<file path="src/rtl/pri_arb_pkg.sv">
// Shared types and sizes for the 4-way priority / round-robin arbiter.
// Imported by rr_pick and pri_rr_arbiter.
package pri_arb_pkg;

    localparam int N      = 4;
    localparam int IDW    = 2;
    localparam int HOLD_W = 8;

    typedef enum logic {
        IDLE,
        GRANT
    } state_t;

    function automatic logic [N-1:0] id2onehot(
        input logic [IDW-1:0] id,
        input logic           vld
    );
        logic [N-1:0] oh;
        oh     = '0;
        oh[id] = vld;
        return oh;
    endfunction

endpackage

</file>
<file path="src/rtl/rr_pick.sv">
// Combinational winner select: rotate by ptr, priority-encode, un-rotate.
// Fixed mode forces rotation 0 and picks the highest set bit.
module rr_pick
    import pri_arb_pkg::*;
(
    input  logic [N-1:0]   req,
    input  logic [IDW-1:0] ptr,
    input  logic           mode,
    output logic [IDW-1:0] id,
    output logic           valid
);

    logic [IDW-1:0] amt;
    logic [IDW-1:0] sel;
    logic [N-1:0]   rot;

    assign amt = mode ? '0 : ptr;

    always_comb begin
        rot = '0;
        for (int i = 0; i < N; i++) begin
            rot[i] = req[IDW'(i) + amt];
        end
    end

    // Later loop hits overwrite earlier ones: ascending gives highest, descending lowest.
    always_comb begin
        sel = '0;
        if (mode) begin
            for (int i = 0; i < N; i++) begin
                if (rot[i]) sel = IDW'(i);
            end
        end else begin
            for (int i = N - 1; i >= 0; i--) begin
                if (rot[i]) sel = IDW'(i);
            end
        end
    end

    assign id    = sel + amt;
    assign valid = |req;

endmodule

</file>
<file path="src/rtl/pri_rr_arbiter.sv">
// Single-resource arbiter with fixed/round-robin policy and hold timeout.
// Grant, owner id and preempt pulse are all registered.
module pri_rr_arbiter
    import pri_arb_pkg::*;
#(
    parameter int MAX_HOLD = 8
) (
    input  logic           Clock,
    input  logic           Reset,
    input  logic           mode,
    input  logic [N-1:0]   req,
    output logic [N-1:0]   gnt,
    output logic [IDW-1:0] gnt_id,
    output logic           gnt_valid,
    output logic           preempt
);

    localparam logic [HOLD_W-1:0] HOLD_LAST = HOLD_W'(MAX_HOLD - 1);

    state_t            state, state_n;
    logic [IDW-1:0]    ptr, ptr_n;
    logic [HOLD_W-1:0] hold_cnt, cnt_n;
    logic [IDW-1:0]    id_n;
    logic              vld_n;
    logic              pre_n;
    logic [IDW-1:0]    pick_id;
    logic              pick_valid;

    rr_pick u_pick (
        .req   (req),
        .ptr   (ptr),
        .mode  (mode),
        .id    (pick_id),
        .valid (pick_valid)
    );

    always_comb begin
        state_n = state;
        ptr_n   = ptr;
        cnt_n   = hold_cnt;
        id_n    = gnt_id;
        vld_n   = gnt_valid;
        pre_n   = 1'b0;
        unique case (state)
            IDLE: begin
                id_n  = '0;
                vld_n = 1'b0;
                if (pick_valid) begin
                    state_n = GRANT;
                    id_n    = pick_id;
                    vld_n   = 1'b1;
                    cnt_n   = '0;
                end
            end
            GRANT: begin
                if (req[gnt_id] && hold_cnt < HOLD_LAST) begin
                    cnt_n = hold_cnt + 1'b1;
                end else begin
                    // Either voluntary drop or timeout; both advance the pointer.
                    state_n = IDLE;
                    ptr_n   = gnt_id + 1'b1;
                    id_n    = '0;
                    vld_n   = 1'b0;
                    pre_n   = req[gnt_id];
                end
            end
            default: state_n = IDLE;
        endcase
    end

    always_ff @(posedge Clock) begin
        if (Reset) begin
            state     <= IDLE;
            ptr       <= '0;
            hold_cnt  <= '0;
            gnt       <= '0;
            gnt_id    <= '0;
            gnt_valid <= 1'b0;
            preempt   <= 1'b0;
        end else begin
            state     <= state_n;
            ptr       <= ptr_n;
            hold_cnt  <= cnt_n;
            gnt       <= id2onehot(id_n, vld_n);
            gnt_id    <= id_n;
            gnt_valid <= vld_n;
            preempt   <= pre_n;
        end
    end

endmodule

</file>
<file path="config.mk">
export PLATFORM = ihp-sg13g2
export DESIGN_NAME = pri_rr_arbiter
export DESIGN_NICKNAME = d
export VERILOG_FILES = /design/src/rtl/pri_arb_pkg.sv /design/src/rtl/rr_pick.sv /design/src/rtl/pri_rr_arbiter.sv
export SDC_FILE = /design/constraint.sdc
export NUM_CORES = 1
export LEC_CHECK = 0
export ABC_CLOCK_PERIOD_IN_PS = 1800
export BUFFER_PORTS_ARGS = -buffer_cell sg13g2_buf_2
export CAP_MARGIN = 25
export CORE_ASPECT_RATIO = 0.7
export CORE_MARGIN = 24
export CORE_UTILIZATION = 39
export DETAILED_ROUTE_END_ITERATION = 12
export HOLD_SLACK_MARGIN = 0.05
export PLACE_DENSITY_LB_ADDON = 0.15
export SKIP_CTS_REPAIR_TIMING = 1
export SYNTH_ARGS = -nofsm -noshare
export SYNTH_HDL_FRONTEND = slang
export SYNTH_HIERARCHICAL = 1
export SYNTH_SLANG_ARGS = --single-unit
</file>
<file path="constraint.sdc">
create_clock -name Clock -period 1.8 [get_ports Clock]
set_clock_uncertainty 0.05 [all_clocks]
set_input_delay 0.18 -clock Clock [delete_from_list [all_inputs] [get_ports Clock]]
set_output_delay 0.18 -clock Clock [all_outputs]
set_load 0.005 [all_outputs]
</file>
==> impl_metrics.xml, run 1 <==
<?xml version="1.0" encoding="UTF-8"?>
<metrics>
  <group name="run_status">
    <metric name="outcome" unit="">finished clean</metric>
  </group>
  <group name="drt">
    <metric name="route.vias.total" unit="">1201</metric>
    <metric name="drcViolationCount" unit="">0</metric>
    <metric name="postRouteWirelength" unit="mm">4.45</metric>
    <metric name="avgViaCountPerCell" unit="">6.26</metric>
    <metric name="routedWlPerCell" unit="microns">23.2</metric>
    <metric name="route.antenna.remaining_nets" unit="">0</metric>
    <metric name="drt-initial-drc-count" unit="">46</metric>
    <metric name="first_pass_iters" unit="">4</metric>
  </group>
  <group name="placed_design">
    <metric name="detailed_placement_hpwl" unit="mm">3.64</metric>
    <metric name="numPlacedInstances" unit="">186</metric>
    <metric name="io_buffers" unit="">14</metric>
    <metric name="dp_worst_setup_slack" unit="ns">0.158</metric>
    <metric name="place.gp.congestion" unit="">0.515</metric>
    <metric name="place_area" unit="sq mm">0.00258</metric>
  </group>
  <group name="setup_path">
    <metric name="timing.critical_path.arrival" unit="ns">1.68</metric>
    <metric name="cp.required" unit="ns">1.81</metric>
    <metric name="path_class" unit="">flop to flop</metric>
    <metric name="startpoint_type" unit="">flop</metric>
    <metric name="cp_max_fo" unit="">7</metric>
    <metric name="rr_endpoint" unit="">gnt[3]</metric>
    <metric name="timing.reg2reg.worst_path_depth" unit="">10</metric>
    <metric name="regToRegStartpoint" unit="">ptr[0]</metric>
    <metric name="flop_to_flop_setup_slack" unit="ns">0.13</metric>
    <metric name="cp-endpoint" unit="">gnt[3]</metric>
    <metric name="cp-end-kind" unit="">flop</metric>
    <metric name="timing.critical_path.from" unit="">ptr[0]</metric>
  </group>
  <group name="global_route">
    <metric name="first_global_vias" unit="">1162</metric>
    <metric name="overall_overflow_remaining_after_global_route" unit="">0</metric>
    <metric name="grt_pass1_wl" unit="mm">7.20</metric>
    <metric name="antenna_found_initial" unit="">0</metric>
    <metric name="grt_start_max_net_pins" unit="">9</metric>
    <metric name="groute.usage.overall" unit="%">3.94</metric>
  </group>
  <group name="synthesis">
    <metric name="dominantRegCellSynth" unit="">dfrbpq_1</metric>
    <metric name="synthCells" unit="">153</metric>
    <metric name="post_synth_design_cell_area" unit="sq mm">0.00241</metric>
    <metric name="ys_seq_area_share" unit="%">38.6</metric>
    <metric name="syn_avg_cell_area" unit="sq um">15.7</metric>
    <metric name="yosysWarnings" unit="">4</metric>
    <metric name="synth-seq-cells" unit="">19</metric>
    <metric name="yosysUniqueCellTypes" unit="">35</metric>
  </group>
  <group name="clock_network">
    <metric name="clock_tree.buffer_depth" unit="">2</metric>
    <metric name="cts_clk_pin_slew_worst_paths" unit="ns">0.04</metric>
    <metric name="cts_root_buffer" unit="">buf_4</metric>
    <metric name="cts.sinks" unit="">19</metric>
    <metric name="clock_tree.htree_level_count" unit="">2</metric>
    <metric name="tritoncts.num_buffers" unit="">5</metric>
    <metric name="clkLatencyLatePin" unit="ns">0.18</metric>
    <metric name="tritoncts" unit="">done</metric>
  </group>
  <group name="pwr">
    <metric name="ir_drop" unit="mV">1.91</metric>
    <metric name="power.share.combinational" unit="%">16.9</metric>
    <metric name="sequentialPowerShare" unit="%">63.2</metric>
    <metric name="net-switching-power" unit="W">0.000195</metric>
    <metric name="pwr_density_cell" unit="mW/mm^2">366</metric>
    <metric name="leakage" unit="nW">196</metric>
    <metric name="switching_share" unit="%">20.0</metric>
    <metric name="intPower" unit="W">0.000779</metric>
    <metric name="pwr-share-clk" unit="%">19.9</metric>
  </group>
  <group name="die">
    <metric name="dieHeight" unit="microns">114</metric>
    <metric name="die-area" unit="sq mm">0.0161</metric>
    <metric name="tapCellCount" unit="">0</metric>
    <metric name="core" unit="sq mm">0.00566</metric>
    <metric name="start_util" unit="%">42.6</metric>
    <metric name="floorplan.die.width" unit="microns">142</metric>
    <metric name="design.portCount" unit="">15</metric>
    <metric name="rows" unit="">16</metric>
  </group>
  <group name="min_path">
    <metric name="worstHoldPathType" unit="">input port to flop</metric>
    <metric name="timing.hold.worst_path_depth" unit="">3</metric>
  </group>
  <group name="final_layout">
    <metric name="finalInstanceArea" unit="sq mm">0.00266</metric>
    <metric name="post_route_cells_drive_above_1_share" unit="%">13.5</metric>
    <metric name="final_common_cell" unit="">tiehi</metric>
    <metric name="n_antenna_cell" unit="">0</metric>
    <metric name="area.growth.synth_to_final" unit="%">10.4</metric>
    <metric name="final_cell_mix" unit="">tiehi (19), dfrbpq_1 (18), o21ai_1 (14), buf_2 (14), nor2_1 (12)</metric>
    <metric name="finalNetCount" unit="">200</metric>
    <metric name="post_layout_nonfiller_instances" unit="">192</metric>
  </group>
  <group name="sta">
    <metric name="pins_over_their_fanout_limit" unit="">0</metric>
    <metric name="finalSetupViolations" unit="">0</metric>
    <metric name="achievable-frequency" unit="GHz">0.600</metric>
    <metric name="part_of_the_cycle_the_worst_path_needs" unit="%">92.6</metric>
    <metric name="slew_headroom" unit="%">88.3</metric>
    <metric name="final_hold_viol_count" unit="">0</metric>
    <metric name="finalSetupTns" unit="ns">0</metric>
    <metric name="finalWorstSetupSlack" unit="ns">0.133</metric>
    <metric name="max_slew.worst_pin.slew" unit="ns">0.292</metric>
    <metric name="hold-worst-slack" unit="ns">0.191</metric>
    <metric name="unrepaired_setup_endpoints_after_global_routing" unit="">false</metric>
    <metric name="timing_max_transition_violations_final" unit="">0</metric>
    <metric name="period_needed" unit="ns">1.67</metric>
  </group>
  <group name="job">
    <metric name="cap_viol_max_count" unit="">0</metric>
  </group>
</metrics>
synth_stat cells, drive strengths merged, types with 3 or more instances:
cell / number / area, sq um
and3: 5 / 63.5
and4: 3 / 43.5
nand2: 5 / 36.3
nand3: 4 / 36.3
a22oi: 6 / 65.1
mux2: 9 / 165
or2: 3 / 27.2
nor3: 6 / 61.7
nor2b: 7 / 67.1
and2: 11 / 99.8
dfrbpq: 19 / 931
nor2: 13 / 98.0
o21ai: 14 / 127
nand3b: 3 / 38.1
buf: 7 / 145
inv: 10 / 54.4
nand2b: 4 / 41.7
a21o: 3 / 38.1
nand4: 4 / 43.5
a21oi: 7 / 68.9
or4: 3 / 43.5
per-stage QoR:
step           total power, W  util, %
2_1_floorplan        0.000748        -
3_3_place_gp         0.000781     45.6
3_5_place_dp         0.000784     45.6
4_1_cts              0.000980     47.0
5_1_grt               0.00102     47.0
6_report             0.000974     47.0
cell type report:
cell class / count / area (sq um)
Inverter: 10 / 54.4
Clock inverter: 1 / 5.44
Timing Repair Buffer: 22 / 185
Clock buffer: 5 / 72.6
Tie cell: 19 / 138
Sequential cell: 19 / 933
Multi-Input combinational cell: 116 / 1270
Fill cell: 350 / 3000
cells by family after synthesis:
kind of cell / count (synthesis) / synth area share (%)
AOI/OAI and AO/OA: 32 / 13.6
xor gates and xnor gates: 2 / 1.20
buffers and inverters: 17 / 8.28
DFF: 19 / 38.6
muxes: 10 / 8.43
other: 1 / 0.301
and+or+nand+nor: 72 / 29.5
flip-flops by register name (all words and copies together), names as in the netlist:
register	flops
gnt	4
preempt	1
state	1
gnt_valid	1
gnt_id	2
hold_cnt	8
ptr	2
worst min path at each step:
stage | start | to
floorplan | hold_cnt[6] | hold_cnt[6]
global placement | hold_cnt[6] | hold_cnt[6]
detailed placement | hold_cnt[6] | hold_cnt[6]
CTS | Reset | hold_cnt[0]
global route | Reset | hold_cnt[0]
finish | Reset | hold_cnt[0]
power by group through the flow:
stage	registers, W	logic [W]	clock network (W)
floorplan	0.000618	0.000130	0
global placement	0.000620	0.000160	0
finish	0.000616	0.000164	0.000194
global route	0.000618	0.000181	0.000219
CTS	0.000615	0.000162	0.000202
detailed placement	0.000622	0.000162	0
per-layer routing:
metal   vias to the layer above  track usage, %  wire length [microns]
Metal4                        0               0                     63
Metal3                       18            7.16                   2310
Metal1                      618               -                      -
Metal5                        -               0                      0
Metal2                      565            8.77                   2070
critical path, cell delays in order, from the launching register on:
cell and delay (ns):
dfrbpq_1 0.27, buf_1 0.18, nand3b_1 0.10, a21oi_1 0.07
a221oi_1 0.15, nand3_1 0.15, a21o_1 0.14, a21oi_2 0.08
and2_1 0.09, a21o_1 0.08, and4_1 0.17
No activity file was read; power rests on OpenSTA's default activity.
==> run 2, diff against run 1 <==
- CELL_PAD_IN_SITES_DETAIL_PLACEMENT: default -> 1
- CELL_PAD_IN_SITES_GLOBAL_PLACEMENT: default -> 1
==> run 2 against run 1 <==
- sequential cell count stayed put
- hold slack worse by 0.073 ns
- first-iteration DRC count is 30% higher
- count of clock-buffer cells in the layout stayed put
- critical path type unchanged
- largest cell class unchanged
- largest power group unchanged
==> impl_metrics.xml, run 2 (synthesized netlist as in run 1, its figures left out) <==
<?xml version="1.0" encoding="UTF-8"?>
<metrics>
  <group name="sta">
    <metric name="final_hold_viol_count" unit="">0</metric>
    <metric name="timing_max_transition_violations_final" unit="">0</metric>
    <metric name="part_of_the_cycle_the_worst_path_needs" unit="%">91.0</metric>
    <metric name="finalSetupViolations" unit="">0</metric>
    <metric name="achievable-frequency" unit="GHz">0.610</metric>
    <metric name="finalSetupTns" unit="ns">0</metric>
    <metric name="max_slew.worst_pin.slew" unit="ns">0.305</metric>
    <metric name="hold-worst-slack" unit="ns">0.119</metric>
    <metric name="pins_over_their_fanout_limit" unit="">0</metric>
    <metric name="period_needed" unit="ns">1.64</metric>
    <metric name="slew_headroom" unit="%">87.8</metric>
    <metric name="unrepaired_setup_endpoints_after_global_routing" unit="">false</metric>
  </group>
  <group name="setup_path">
    <metric name="timing.critical_path.arrival" unit="ns">1.65</metric>
    <metric name="cp.required" unit="ns">1.81</metric>
    <metric name="path_class" unit="">flop to flop</metric>
    <metric name="startpoint_type" unit="">flop</metric>
    <metric name="cp-end-kind" unit="">flop</metric>
    <metric name="timing.reg2reg.worst_path_depth" unit="">10</metric>
    <metric name="cp_max_fo" unit="">7</metric>
  </group>
  <group name="die">
    <metric name="rows" unit="">16</metric>
    <metric name="dieHeight" unit="microns">114</metric>
    <metric name="start_util" unit="%">42.6</metric>
    <metric name="design.portCount" unit="">15</metric>
    <metric name="core" unit="sq mm">0.00566</metric>
    <metric name="die-area" unit="sq mm">0.0161</metric>
    <metric name="tapCellCount" unit="">0</metric>
    <metric name="floorplan.die.width" unit="microns">142</metric>
  </group>
  <group name="final_layout">
    <metric name="largest-register" unit="">hold_cnt</metric>
    <metric name="area.growth.synth_to_final" unit="%">10.5</metric>
    <metric name="post_route_cells_drive_above_1_share" unit="%">14.1</metric>
    <metric name="largest_register_ffs" unit="">8</metric>
    <metric name="post_layout_nonfiller_instances" unit="">192</metric>
    <metric name="final_cell_mix" unit="">tiehi (19), dfrbpq_1 (18), buf_2 (15)</metric>
    <metric name="regArea" unit="sq um">933</metric>
    <metric name="biggestRegsByFlops" unit="">hold_cnt x8, gnt x4</metric>
    <metric name="multi_input_comb_area" unit="sq mm">0.00127</metric>
    <metric name="n_antenna_cell" unit="">0</metric>
    <metric name="nFillCells" unit="">411</metric>
    <metric name="finalNetCount" unit="">200</metric>
    <metric name="final_common_cell" unit="">tiehi</metric>
  </group>
  <group name="global_route">
    <metric name="antenna_found_initial" unit="">0</metric>
    <metric name="groute.usage.overall" unit="%">4.34</metric>
    <metric name="overall_overflow_remaining_after_global_route" unit="">0</metric>
    <metric name="grt_start_max_net_pins" unit="">9</metric>
    <metric name="grt_pass1_wl" unit="mm">7.91</metric>
    <metric name="first_global_vias" unit="">1326</metric>
  </group>
  <group name="run_status">
    <metric name="outcome" unit="">finished clean</metric>
  </group>
  <group name="clock_network">
    <metric name="cts_root_buffer" unit="">buf_4</metric>
    <metric name="clock_tree.buffer_depth" unit="">2</metric>
    <metric name="cts.sinks" unit="">19</metric>
    <metric name="tritoncts.num_buffers" unit="">5</metric>
    <metric name="clkLatencyLatePin" unit="ns">0.19</metric>
    <metric name="clock_tree.htree_level_count" unit="">2</metric>
    <metric name="cts_clk_pin_slew_worst_paths" unit="ns">0.05</metric>
    <metric name="tritoncts" unit="">done</metric>
  </group>
  <group name="drt">
    <metric name="avgViaCountPerCell" unit="">6.15</metric>
    <metric name="drcViolationCount" unit="">0</metric>
    <metric name="route.vias.total" unit="">1181</metric>
    <metric name="drt-initial-drc-count" unit="">60</metric>
    <metric name="route.antenna.remaining_nets" unit="">0</metric>
    <metric name="first_pass_iters" unit="">5</metric>
    <metric name="postRouteWirelength" unit="mm">4.80</metric>
    <metric name="routedWlPerCell" unit="microns">25.0</metric>
  </group>
  <group name="placed_design">
    <metric name="detailed_placement_hpwl" unit="mm">3.88</metric>
    <metric name="numPlacedInstances" unit="">186</metric>
    <metric name="place.gp.congestion" unit="">0.516</metric>
    <metric name="io_buffers" unit="">14</metric>
  </group>
  <group name="job">
    <metric name="cap_viol_max_count" unit="">0</metric>
  </group>
  <group name="pwr">
    <metric name="leakage" unit="nW">177</metric>
    <metric name="ir_drop" unit="mV">2.45</metric>
    <metric name="pwr_density_cell" unit="mW/mm^2">371</metric>
  </group>
  <group name="min_path">
    <metric name="timing.hold.worst_path_depth" unit="">2</metric>
    <metric name="worstHoldPathType" unit="">input port to flop</metric>
  </group>
</metrics>
## run 2: power by group
part	switching, W	total (W)	internal, W
clock	0.000101	0.000205	0.000104
combinational	0.0000906	0.000167	0.0000767
sequential	0.0000165	0.000615	0.000599
## run 2: per-layer routing
metal	wire (microns)	part of all wire [%]	vias up	track usage [%]
Metal4	55	1.1	0	0
Metal1	-	-	616	-
Metal5	0	0	-	0
Metal3	2600	54	14	8.40
Metal2	2150	45	551	8.95
## run 2: critical path: stages (launching register included)
cell	delay [ns]
dfrbpq_1	0.27
buf_2	0.14
a21oi_1	0.11
nor2_1	0.08
a22oi_1	0.10
o21ai_1	0.16
xnor2_1	0.10
o21ai_1	0.13
and2_1	0.11
a21o_1	0.09
and4_1	0.17
## run 2: final timing paths
| check | startpoint | to | slack, ns |
|---|---|---|---|
| min reg2reg | hold_cnt[6] | hold_cnt[6] | 0.23 |
| max reg2reg | ptr[1] | gnt[3] | 0.16 |
| max | ptr[1] | gnt[3] | 0.16 |
| min | Reset | ptr[0] | 0.12 |
## run 2: final cells by class
class | count | area share (%)
inverter | 10 | 2.04
clock inverter | 1 | 0.204
tie | 19 | 5.18
clock buffer | 5 | 2.73
timing repair buffer | 22 | 7.02
sequential | 19 | 35.0
multi-input combinational | 116 | 47.8
## run 2: through the flow
stage	setup slack (ns)	utilization, %	cell area, sq um	total power (W)
after floorplan	0.359	-	2540	0.000748
after global placement	0.124	45.6	2580	0.000782
after detailed placement	0.0861	45.6	2580	0.000786
after CTS	0.125	47.0	2660	0.000991
after global routing	0.0431	47.0	2660	0.00103
final	0.161	47.0	2660	0.000987
